--- src/rtl/sram_bus_arbiter.sv ---
// Two-master (fetch/memory-stage) arbiter onto one SRAM-like slave port, one transaction in flight.
// Optional performance counters are built when ARB_PERF_CNT_EN is defined.
module sram_bus_arbiter #(
  parameter int unsigned ADDR_W     = 32,
  parameter int unsigned DATA_W     = 32,
  parameter int unsigned STARVE_MAX = 4
) (
  input  logic              clk,
  input  logic              rst,
  input  logic              inst_req,
  input  logic              inst_wr,
  input  logic [1:0]        inst_size,
  input  logic [ADDR_W-1:0] inst_addr,
  input  logic [DATA_W-1:0] inst_wdata,
  output logic              inst_addr_ok,
  output logic              inst_data_ok,
  output logic [DATA_W-1:0] inst_rdata,
  input  logic              data_req,
  input  logic              data_wr,
  input  logic [1:0]        data_size,
  input  logic [ADDR_W-1:0] data_addr,
  input  logic [DATA_W-1:0] data_wdata,
  output logic              data_addr_ok,
  output logic              data_data_ok,
  output logic [DATA_W-1:0] data_rdata,
  output logic              s_req,
  output logic              s_wr,
  output logic [1:0]        s_size,
  output logic [ADDR_W-1:0] s_addr,
  output logic [DATA_W-1:0] s_wdata,
  input  logic [DATA_W-1:0] s_rdata,
  input  logic              s_addr_ok,
  input  logic              s_data_ok,
  output logic              busy
`ifdef ARB_PERF_CNT_EN
  ,
  output logic [31:0]       perf_inst_cnt,
  output logic [31:0]       perf_data_cnt,
  output logic [31:0]       perf_wait_cnt
`endif
);

  localparam logic [1:0] IDLE = 2'd0;
  localparam logic [1:0] ADDR = 2'd1;
  localparam logic [1:0] DATA = 2'd2;
  localparam logic [3:0] STARVE_LIM = 4'(STARVE_MAX);

  logic [1:0]        state_q, state_d;
  logic              owner_q, owner_d;   // 0 = inst, 1 = data
  logic              wr_q, wr_d;
  logic [1:0]        size_q, size_d;
  logic [ADDR_W-1:0] addr_q, addr_d;
  logic [DATA_W-1:0] wdata_q, wdata_d;
  logic [3:0]        starve_q, starve_d;

  logic grant_data, grant_inst, idle, done, in_data;

  // Data has priority unless fetch has already been passed over STARVE_MAX times.
  assign grant_data = data_req && !(inst_req && (starve_q == STARVE_LIM));
  assign grant_inst = inst_req && !grant_data;

  always_comb begin
    state_d  = state_q;
    owner_d  = owner_q;
    wr_d     = wr_q;
    size_d   = size_q;
    addr_d   = addr_q;
    wdata_d  = wdata_q;
    starve_d = starve_q;
    case (state_q)
      IDLE: begin
        if (grant_data || grant_inst) begin
          state_d = ADDR;
          owner_d = grant_data;
          wr_d    = grant_data ? data_wr    : inst_wr;
          size_d  = grant_data ? data_size  : inst_size;
          addr_d  = grant_data ? data_addr  : inst_addr;
          wdata_d = grant_data ? data_wdata : inst_wdata;
          if (grant_data && inst_req)
            starve_d = (starve_q == STARVE_LIM) ? STARVE_LIM : starve_q + 4'd1;
          else
            starve_d = '0;
        end
      end
      ADDR:    if (s_addr_ok) state_d = DATA;
      DATA:    if (s_data_ok) state_d = IDLE;
      default: state_d = IDLE;
    endcase
  end

  always_ff @(posedge clk) begin
    if (rst) begin
      state_q  <= IDLE;
      owner_q  <= 1'b0;
      wr_q     <= 1'b0;
      size_q   <= '0;
      addr_q   <= '0;
      wdata_q  <= '0;
      starve_q <= '0;
    end else begin
      state_q  <= state_d;
      owner_q  <= owner_d;
      wr_q     <= wr_d;
      size_q   <= size_d;
      addr_q   <= addr_d;
      wdata_q  <= wdata_d;
      starve_q <= starve_d;
    end
  end

  // Every output is forced low while rst is high so a reset cycle never leaks a handshake.
  assign idle    = (state_q == IDLE) && !rst;
  assign in_data = (state_q == DATA) && !rst;
  assign done    = in_data && s_data_ok;

  assign inst_addr_ok = idle && grant_inst;
  assign data_addr_ok = idle && grant_data;
  assign inst_data_ok = done && !owner_q;
  assign data_data_ok = done && owner_q;
  assign inst_rdata   = (in_data && !owner_q) ? s_rdata : '0;
  assign data_rdata   = (in_data && owner_q)  ? s_rdata : '0;

  assign s_req   = (state_q == ADDR) && !rst;
  assign s_wr    = rst ? 1'b0 : wr_q;
  assign s_size  = rst ? '0   : size_q;
  assign s_addr  = rst ? '0   : addr_q;
  assign s_wdata = rst ? '0   : wdata_q;
  assign busy    = (state_q != IDLE) && !rst;

`ifdef ARB_PERF_CNT_EN
  logic [31:0] perf_inst_q, perf_data_q, perf_wait_q;
  logic [31:0] wait_inc;

  assign wait_inc = 32'(inst_req && !inst_addr_ok) + 32'(data_req && !data_addr_ok);

  always_ff @(posedge clk) begin
    if (rst) begin
      perf_inst_q <= '0;
      perf_data_q <= '0;
      perf_wait_q <= '0;
    end else begin
      if (inst_data_ok) perf_inst_q <= perf_inst_q + 32'd1;
      if (data_data_ok) perf_data_q <= perf_data_q + 32'd1;
      perf_wait_q <= perf_wait_q + wait_inc;
    end
  end

  assign perf_inst_cnt = perf_inst_q;
  assign perf_data_cnt = perf_data_q;
  assign perf_wait_cnt = perf_wait_q;
`endif

endmodule

--- config.mk ---
export PLATFORM = ihp-sg13g2
export DESIGN_NAME = sram_bus_arbiter
export DESIGN_NICKNAME = d
export VERILOG_FILES = /design/src/rtl/sram_bus_arbiter.sv
export SDC_FILE = /design/constraint.sdc
export NUM_CORES = 1
export LEC_CHECK = 0
export ABC_CLOCK_PERIOD_IN_PS = 1050
export BUFFER_PORTS_ARGS = -buffer_cell sg13g2_buf_2
export CAP_MARGIN = 20
export CORE_MARGIN = 22
export CORE_UTILIZATION = 41
export CTS_CLUSTER_SIZE = 4
export DETAILED_ROUTE_END_ITERATION = 7
export PLACE_DENSITY_LB_ADDON = 0.12
export SLEW_MARGIN = 5
export SYNTH_ARGS = -nofsm -noshare
export SYNTH_HDL_FRONTEND = slang
export SYNTH_SLANG_ARGS = --single-unit
--- constraint.sdc ---
create_clock -name clk -period 1.05 [get_ports clk]
set_input_delay 0.21 -clock clk [delete_from_list [all_inputs] [get_ports clk]]
set_output_delay 0.21 -clock clk [all_outputs]
set_load 0.02 [all_outputs]
==> results.py, run 1 <==
metrics = {
    "detailed_routing": {
        "highest_layer": "Metal5",
        "dr_total_vias": 5871,
        "via_per_inst": 5.54,
        "dr_wl_metal4_mm": 2.52,
        "wl_metal2_mm": 19.0,
        "wl_metal3_mm": 12.5,
        "dr.pass1.iters": 5,
        "wl_per_cell_um": 32.1,
        "drt-initial-drc-count": 533,
        "wirelength_mm": 34.0,
        "postRouteAntennaNets": 0,
        "drc_errors": 0,
    },
    "timing": {
        "layout_setup_ws_ns": -0.376,
        "period_share_pct": 136,
        "finalSetupTns_ns": -31.01,
        "rsz0062_at_grt": "yes",
        "finalHoldViolCount": 0,
        "tightest_slew_ns": 0.198,
        "slew_headroom_pct": 92.1,
        "max_freq_ghz": 0.701,
        "setup_viol": 140,
        "final.min_clock_period_ns": 1.43,
        "finalMaxSlewViolations": 0,
        "fanout_violations": 1,
        "fin_skew_ns": 0.00556,
    },
    "global_route": {
        "grt_max_degree": 17,
        "gr-total-overflow": 0,
        "antenna_found_initial": 0,
        "grt_pass1_vias": 5845,
        "grt_pass1_wl_mm": 46.0,
        "globalRouteTotalUtil_pct": 12.4,
    },
    "pwr": {
        "pwr-share-clk_pct": 35.1,
        "power_leakage_nw": 468,
        "peakVddDrop_uv": 10000,
        "p_sw_share_pct": 20.7,
        "combPwrFrac_pct": 19.3,
        "p_int_w": 0.00747,
        "power_density_nw_per_um2": 624,
        "power_frac_seq_pct": 45.6,
        "p_switching_w": 0.00195,
    },
    "finish": {
        "final_cell_mix": "261 x buf_2, 144 x inv_1, 118 x buf_8",
        "area_growth_pct": 86.4,
        "diodes": 0,
        "mostFrequentLayoutCell": "buf_2",
        "design_area_sq_um": 15100,
        "num-nets-final": 1227,
        "drive_gt1_share_pct": 43.7,
    },
    "synth": {
        "synth_compound_area_share_pct": 21.0,
        "ys_ff_latch": 74,
        "syn_inst": 572,
        "synth_warnings": 1,
        "synth.area.mux_share_pct": 0.224,
        "syn_area_sq_um": 8100,
        "synthSimpleGateAreaFrac_pct": 18.6,
        "yosysUniqueCellTypes": 28,
        "syn_area_per_cell_sq_um": 14.2,
        "synth_comb_area_leader": "compound AO/OA/AOI/OAI gates",
        "synth-xor-area-share_pct": 0,
        "synthFlopType": "dfrbpq_1",
        "ys_seq_area_share_pct": 44.7,
    },
    "clocking": {
        "cts-htree-levels": 4,
        "clkSinkCount": 74,
        "clock-root-buffer": "buf_8",
        "clockBufferDepth": 2,
        "cts_hold_buffers": 0,
        "clock_latency_ns": 0.29,
        "clk_transition_reported_paths_ns": 0.03,
        "cts_buffers": 17,
        "cts_tree": "built",
    },
    "setup_path": {
        "reg2reg_slack_ns": -0.24,
        "crit_arrival_ns": 1.22,
        "crit_required_ns": 0.84,
        "cp-end-kind": "primary output",
        "cp-start-kind": "flop",
        "path_max_fanout": 6,
        "crit_type": "flop to primary output",
    },
    "die": {
        "rows": 37,
        "initial_core_util_pct": 41.3,
        "pin_count": 309,
        "core_sq_um": 19600,
        "dieWidth_um": 185,
        "dieArea_sq_um": 34100,
        "die_h_um": 185,
        "taps": 0,
    },
    "job": {
        "cap_viol_max_count": 0,
    },
    "min_path": {
        "hold_class": "primary input to flop",
    },
    "status": {
        "violations": "fanout limit, setup timing",
        "status": "finished with violations",
    },
    "place": {
        "place_area_sq_um": 12100,
        "hpwlAfterDp_mm": 23.4,
        "io_buffers": 308,
        "place_congestion": 0.617,
    },
}
## path summary, 6_finish.rpt
kind | startpoint | end | cells past startpoint
min reg2reg | addr_q[30] | addr_q[30] | 2
max reg2reg | state_q[0] | wr_q | 8
min | data_wdata[12] | wdata_q[12] | 3
max | state_q[0] | data_rdata[21] | 6
## flip-flops by register name, indices dropped and copies added (netlist names)
register and cells:
addr_q 32, owner_q 1, size_q 2, starve_q 4, state_q 2, wdata_q 32
wr_q 1
## final cells by class
type | instances | area [sq um]
Fill cell | 814 | 4500
Inverter | 139 | 758
Timing Repair Buffer | 439 | 6060
Sequential cell | 74 | 3630
Tie cell | 74 | 537
Clock inverter | 6 | 32.7
Multi-Input combinational cell | 310 | 3330
Clock buffer | 17 | 749
## per-stage QoR
step / instances / hold WS, ns / power (W) / util (%) / setup slack [ns]
floorplan: 645 / 0.298 / 0.00501 / - / -0.0589
global placement: 1005 / 0.307 / 0.00568 / 62.0 / -0.0887
detailed placement: 1005 / 0.323 / 0.00571 / 62.0 / -0.119
CTS: 1054 / 0.0675 / 0.00933 / 75.5 / -0.340
global route: 1059 / 0.0733 / 0.00969 / 77.0 / -0.429
finish: 1059 / 0.0917 / 0.00942 / 77.0 / -0.376
## worst max-delay path, stage by stage, from the launching register on
cell      delay [ns]
dfrbpq_2        0.18
nand2b_2        0.14
nor3_2          0.16
buf_8           0.13
buf_8           0.08
and2_1          0.13
buf_8           0.11
## synth_stat cells, types with 2 or more instances
cell type  count  share of area (%)
a21oi_1        4               0.45
a221oi_1      69                 12
a22oi_1        2               0.27
and2_1        69                7.7
buf_1         24                2.2
buf_2         14                1.6
buf_4          6                1.1
buf_8          4                1.2
dfrbpq_1      74                 45
inv_1        139                9.3
nand2_1        4               0.36
nand2b_1       3               0.34
nor2_1         9               0.81
nor2b_1       69                7.7
nor3_2         2               0.40
o21ai_1       68                7.6
## power by group through the flow
stage	Clock, W	Sequential (W)	Combinational [W]
2_1_floorplan	0	0.00428	0.000736
3_3_place_gp	0	0.00431	0.00137
3_5_place_dp	0	0.00432	0.00139
4_1_cts	0.00332	0.00429	0.00172
5_1_grt	0.00343	0.00432	0.00194
6_report	0.00330	0.00430	0.00182
## kinds of logic after synthesis
kind of cell	count (synthesis)
buffers and inverters	187
flip-flops	74
multiplexers	1
AO/OA/AOI/OAI	145
AND/OR/NAND/NOR	164
other	1
## what timing repair did
item,4_1_cts,5_1_grt
pin swaps,82,18
setup buffers,30,25
gates resized for setup,148,63
endpoints found under the setup margin,138,179
## layer usage
metal | up-vias | GRT usage, %
Metal5 | - | 0
Metal4 | 2 | 0.801
Metal1 | 2810 | -
Metal2 | 2751 | 34.4
Metal3 | 308 | 16.5
Power figures use the tool's default switching activity.
==> run 2, diff against run 1 <==
==> constraint.sdc (replaced) <==
create_clock -name clk -period 1.05 [get_ports clk]
set_input_delay 0.1575 -clock clk [delete_from_list [all_inputs] [get_ports clk]]
set_output_delay 0.1575 -clock clk [all_outputs]
set_load 0.02 [all_outputs]
==> results.py, run 2 (synthesized netlist as in run 1, its figures left out) <==
metrics = {
    "timing": {
        "setup_viol": 138,
        "tightest_slew_ns": 0.172,
        "finalSetupTns_ns": -22.79,
        "slew_headroom_pct": 93.1,
        "layout_setup_ws_ns": -0.283,
        "fanout_violations": 1,
        "period_share_pct": 127,
        "final.min_clock_period_ns": 1.33,
        "finalHoldViolCount": 0,
        "finalMaxSlewViolations": 0,
        "rsz0062_at_grt": "yes",
        "max_freq_ghz": 0.750,
        "fin_skew_ns": 0.00562,
        "holdWs_ns": 0.0371,
    },
    "setup_path": {
        "slowest_delay_ns": 0.18,
        "path_max_fanout": 8,
        "crit_arrival_ns": 1.18,
        "cp-end-kind": "primary output",
        "path_delay_family": "simple AND/OR/NAND/NOR gates",
        "crit_type": "flop to primary output",
        "crit_top_cell": "buf_8",
        "rr_worst_depth": 9,
        "cp_cell_sequence": "nand2b_2, nor3_2, buf_2, buf_8, and2_2, buf_8",
        "cp-start-kind": "flop",
        "critPathBufInv": 3,
        "crit_required_ns": 0.89,
        "crit_slowest_cell": "dfrbpq_2",
        "cp.depth": 6,
    },
    "detailed_routing": {
        "dr_total_vias": 5525,
        "dr.pass1.iters": 4,
        "drt-initial-drc-count": 529,
        "wl_per_cell_um": 29.3,
        "wirelength_mm": 30.6,
        "postRouteAntennaNets": 0,
        "drc_errors": 0,
        "via_per_inst": 5.30,
    },
    "pwr": {
        "combPwrFrac_pct": 18.0,
        "p_switching_w": 0.00186,
        "p_int_w": 0.00737,
        "power_leakage_nw": 482,
        "peakVddDrop_uv": 16400,
        "power_frac_seq_pct": 46.5,
        "p_sw_share_pct": 20.1,
        "power_density_nw_per_um2": 630,
        "pwr-share-clk_pct": 35.5,
    },
    "clocking": {
        "cts_tree": "built",
        "clockBufferDepth": 2,
        "cts_buffers": 17,
        "clock_latency_ns": 0.29,
        "clkSinkCount": 74,
        "cts_hold_buffers": 0,
        "clock-root-buffer": "buf_8",
        "clk_transition_reported_paths_ns": 0.03,
        "cts-htree-levels": 4,
    },
    "die": {
        "core_sq_um": 19600,
        "dieArea_sq_um": 34100,
        "initial_core_util_pct": 41.3,
        "taps": 0,
        "rows": 37,
        "dieWidth_um": 185,
        "die_h_um": 185,
        "pin_count": 309,
    },
    "finish": {
        "seqCellArea_sq_um": 3630,
        "final_cell_mix": "260 x buf_2, 144 x inv_1, 102 x buf_8",
        "mostFrequentLayoutCell": "buf_2",
        "diodes": 0,
        "drive_gt1_share_pct": 42.2,
        "multiInputGateArea_sq_um": 3320,
        "fill_cells": 849,
        "reg.largest.list": "addr_q (32), wdata_q (32), starve_q (4)",
        "num-nets-final": 1211,
        "area_growth_pct": 80.7,
    },
    "global_route": {
        "grt_pass1_vias": 5711,
        "antenna_found_initial": 0,
        "grt_pass1_wl_mm": 43.6,
        "gr-total-overflow": 0,
        "globalRouteTotalUtil_pct": 11.6,
        "grt_max_degree": 17,
    },
    "job": {
        "cap_viol_max_count": 0,
    },
    "status": {
        "status": "finished with violations",
        "violations": "fanout limit, setup timing",
    },
    "place": {
        "io_buffers": 308,
        "place_congestion": 0.626,
        "hpwlAfterDp_mm": 22.8,
    },
    "min_path": {
        "hold_depth": 3,
        "hold_class": "primary input to flop",
    },
}
## run 2: cell types whose count changed in the layout (fill, tap and decap cells not counted), sizes merged
cell  change
buf      -16
## run 2: power groups by stage
| stage | Sequential [W] | Combinational, W | Clock, W |
|---|---|---|---|
| 2_1_floorplan | 0.00428 | 0.000736 | 0 |
| 3_3_place_gp | 0.00431 | 0.00134 | 0 |
| 3_5_place_dp | 0.00432 | 0.00136 | 0 |
| 4_1_cts | 0.00429 | 0.00153 | 0.00331 |
| 5_1_grt | 0.00431 | 0.00179 | 0.00342 |
| 6_report | 0.00429 | 0.00166 | 0.00328 |
## run 2: what timing repair did
action,in CTS,in global routing
setup buffers,29,11
endpoints found under the hold margin,0,0
setup endpoints to repair,123,142
gates resized for setup,126,61
pin swaps,75,16
## run 2: final timing paths
path	endpoint	slack, ns	from
setup / recovery	data_rdata[12]	-0.28	state_q[0]
hold reg to reg	owner_q	0.33	owner_q
hold / removal	addr_q[5]	0.04	data_addr[5]
setup reg to reg	addr_q[14]	-0.17	state_q[0]
## run 2: through the flow
step                      worst slack [ns]  power, W  cells  area (sq um)  util [%]
after floorplan                   -0.00637   0.00501    645          8650         -
after global placement             -0.0340   0.00565    990         12000      61.1
after detailed placement           -0.0633   0.00568    990         12000      61.1
after CTS                           -0.282   0.00913   1037         14300      72.9
after global routing                -0.344   0.00952   1043         14600      74.7
final                               -0.283   0.00923   1043         14600      74.7
## run 2: per-layer routing
metal | track usage, % | wire (um) | vias up
Metal3 | 15.8 | 11900 | 182
Metal2 | 32.3 | 17600 | 2560
Metal5 | 0 | 0 | -
Metal4 | 0.160 | 1090 | 0
Metal1 | - | - | 2783
## run 2: worst min-delay path: cells and delay by family
family,cells,cell delay (ns)
buffers and inverters,2,0.09
AO/OA/AOI/OAI,1,0.06
## run 2: final cells by class
| cell class | instances | area share [%] |
|---|---|---|
| clock buffers | 17 | 5.12 |
| inverters | 139 | 5.18 |
| clock inverters | 6 | 0.223 |
| tie cells | 74 | 3.67 |
| multi-input cells | 310 | 22.7 |
| flip-flops and latches | 74 | 24.8 |
| repair buffers | 423 | 38.4 |
==> run 3, diff against run 2 <==
--- a/config.mk
+++ b/config.mk
@@ -13,6 +13,7 @@
 export CTS_CLUSTER_SIZE = 4
 export DETAILED_ROUTE_END_ITERATION = 7
 export PLACE_DENSITY_LB_ADDON = 0.12
+export REMOVE_ABC_BUFFERS = 1
 export SLEW_MARGIN = 5
 export SYNTH_ARGS = -nofsm -noshare
 export SYNTH_HDL_FRONTEND = slang
==> results.py, run 3 (synthesized netlist as in run 1, its figures left out) <==
metrics = {
    "pwr": {
        "peakVddDrop_uv": 5890,
        "power_w": 0.00934,
        "power_density_nw_per_um2": 629,
        "power_leakage_nw": 481,
    },
    "clocking": {
        "clock_latency_ns": 0.30,
        "cts_buffers": 17,
        "clkSinkCount": 74,
        "cts-htree-levels": 4,
        "clockBufferDepth": 2,
        "cts_hold_buffers": 0,
        "cts_tree": "built",
        "clock-root-buffer": "buf_8",
        "clk_transition_reported_paths_ns": 0.03,
    },
    "timing": {
        "holdWs_ns": 0.0342,
        "period_share_pct": 137,
        "slew_headroom_pct": 92.9,
        "tightest_slew_ns": 0.179,
        "max_freq_ghz": 0.697,
        "rsz0062_at_grt": "yes",
        "setup_viol": 141,
        "final.min_clock_period_ns": 1.44,
        "fin_skew_ns": 0.0114,
        "finalSetupTns_ns": -38.27,
        "finalMaxSlewViolations": 0,
        "layout_setup_ws_ns": -0.385,
        "fanout_violations": 1,
        "finalHoldViolCount": 0,
    },
    "global_route": {
        "busiest_layer": "Metal2",
        "use_metal2_pct": 34.0,
        "grtUsagemetal3_pct": 17.4,
        "grt_pass1_wl_mm": 46.4,
        "grt_max_degree": 17,
        "gr-total-overflow": 0,
        "antenna_found_initial": 0,
        "globalRouteTotalUtil_pct": 12.6,
        "grt_pass1_vias": 5901,
        "grt_use_metal4_pct": 1.23,
    },
    "setup_path": {
        "rr_worst_depth": 10,
        "reg2reg_slack_ns": -0.29,
        "cp_cell_sequence": "nand2b_2, buf_2, nor3_2, buf_8, buf_1, and2_1, buf_8",
        "critPathBufInv": 4,
        "cp-start-kind": "flop",
        "slowest_delay_ns": 0.18,
        "path_max_fanout": 8,
        "crit_top_cell": "buf_8",
        "crit_arrival_ns": 1.28,
        "cp-endpoint": "inst_rdata[29]",
        "cp.depth": 7,
        "crit_type": "flop to primary output",
        "cp-end-kind": "primary output",
        "path_delay_family": "buffers and inverters",
        "r2r-end": "wdata_q[27]",
        "cp-startpoint": "state_q[0]",
        "timing.rr.start": "state_q[0]",
        "crit_required_ns": 0.89,
        "crit_slowest_cell": "dfrbpq_2",
    },
    "place": {
        "io_buffers": 308,
        "place_congestion": 0.617,
        "hpwlAfterDp_mm": 23.4,
        "dp_slack_ns": -0.103,
        "place_area_sq_um": 11900,
    },
    "finish": {
        "diodes": 0,
        "fill_cells": 788,
        "final_cell_mix": "264 x buf_2, 145 x inv_1, 103 x buf_8",
        "design_area_sq_um": 14900,
        "mostFrequentLayoutCell": "buf_2",
        "num-nets-final": 1228,
        "reg.largest.list": "addr_q (32), wdata_q (32), starve_q (4)",
        "drive_gt1_share_pct": 42.4,
        "area_growth_pct": 83.4,
    },
    "die": {
        "initial_core_util_pct": 41.3,
        "taps": 0,
        "die_h_um": 185,
        "dieWidth_um": 185,
        "rows": 37,
        "core_sq_um": 19600,
        "pin_count": 309,
        "dieArea_sq_um": 34100,
    },
    "job": {
        "cap_viol_max_count": 0,
    },
    "detailed_routing": {
        "dr_total_vias": 5788,
        "drc_errors": 0,
        "wl_per_cell_um": 32.3,
        "via_per_inst": 5.46,
        "wirelength_mm": 34.3,
        "postRouteAntennaNets": 0,
        "drt-initial-drc-count": 466,
        "dr.pass1.iters": 4,
    },
    "status": {
        "status": "finished with violations",
        "violations": "fanout limit, setup timing",
    },
    "min_path": {
        "hold_class": "primary input to flop",
        "worstHoldStart": "inst_addr[27]",
    },
}
run 3: cell count changes in the layout (fill, tap and decap cells not counted), moves of 2 or more:
cell and delta:
buf_1 +12, buf_2 +4, and2_2 +3, and2_1 -3, buf_4 -2, dfrbpq_1 -2, buf_16 +2, dfrbpq_2 +2
run 3: worst min path at each step:
stage	slack [ns]	endpoint	cells after the start
floorplan	0.21	owner_q	1
global placement	0.32	wdata_q[20]	2
detailed placement	0.32	addr_q[15]	2
CTS	0.02	wdata_q[20]	3
global route	0.0003	addr_q[21]	3
finish	0.03	addr_q[27]	3
run 3: where the power goes:
group / switching (W) / internal (W)
clock network: 0.000984 / 0.00230
logic: 0.000814 / 0.000949
registers: 0.000115 / 0.00419
run 3: final cells by class:
type / count / area (sq um) / share of cell area [%]
timing repair buffer: 440 / 5820 / 39.2
clock buffer: 17 / 749 / 5.04
tie: 74 / 537 / 3.62
inverter: 139 / 757 / 5.09
multi-input combinational: 310 / 3320 / 22.4
clock inverter: 6 / 32.7 / 0.220
sequential: 74 / 3630 / 24.5
run 3: routing by layer:
| metal | wire length, um | up-vias |
|---|---|---|
| Metal1 | - | 2816 |
| Metal2 | 18700 | 2712 |
| Metal3 | 13400 | 260 |
| Metal4 | 2080 | 0 |
| Metal5 | 0 | - |
run 3: timing repair:
| item | CTS | global route |
|---|---|---|
| pin swaps | 67 | 14 |
| setup endpoints to repair | 132 | 152 |
| setup buffers | 30 | 15 |
| gates resized for setup | 137 | 60 |
run 3: tightest hold or removal path, delay by kind of cell:
kind	cells	cell delay [ns]
AO/OA/AOI/OAI	1	0.06
buffers and inverters	2	0.09
run 3: through the flow:
step / cells / util (%)
detailed placement: 996 / 61.0
global route: 1060 / 75.8
floorplan: 597 / -
CTS: 1048 / 73.9
finish: 1060 / 75.8
global placement: 996 / 61.0
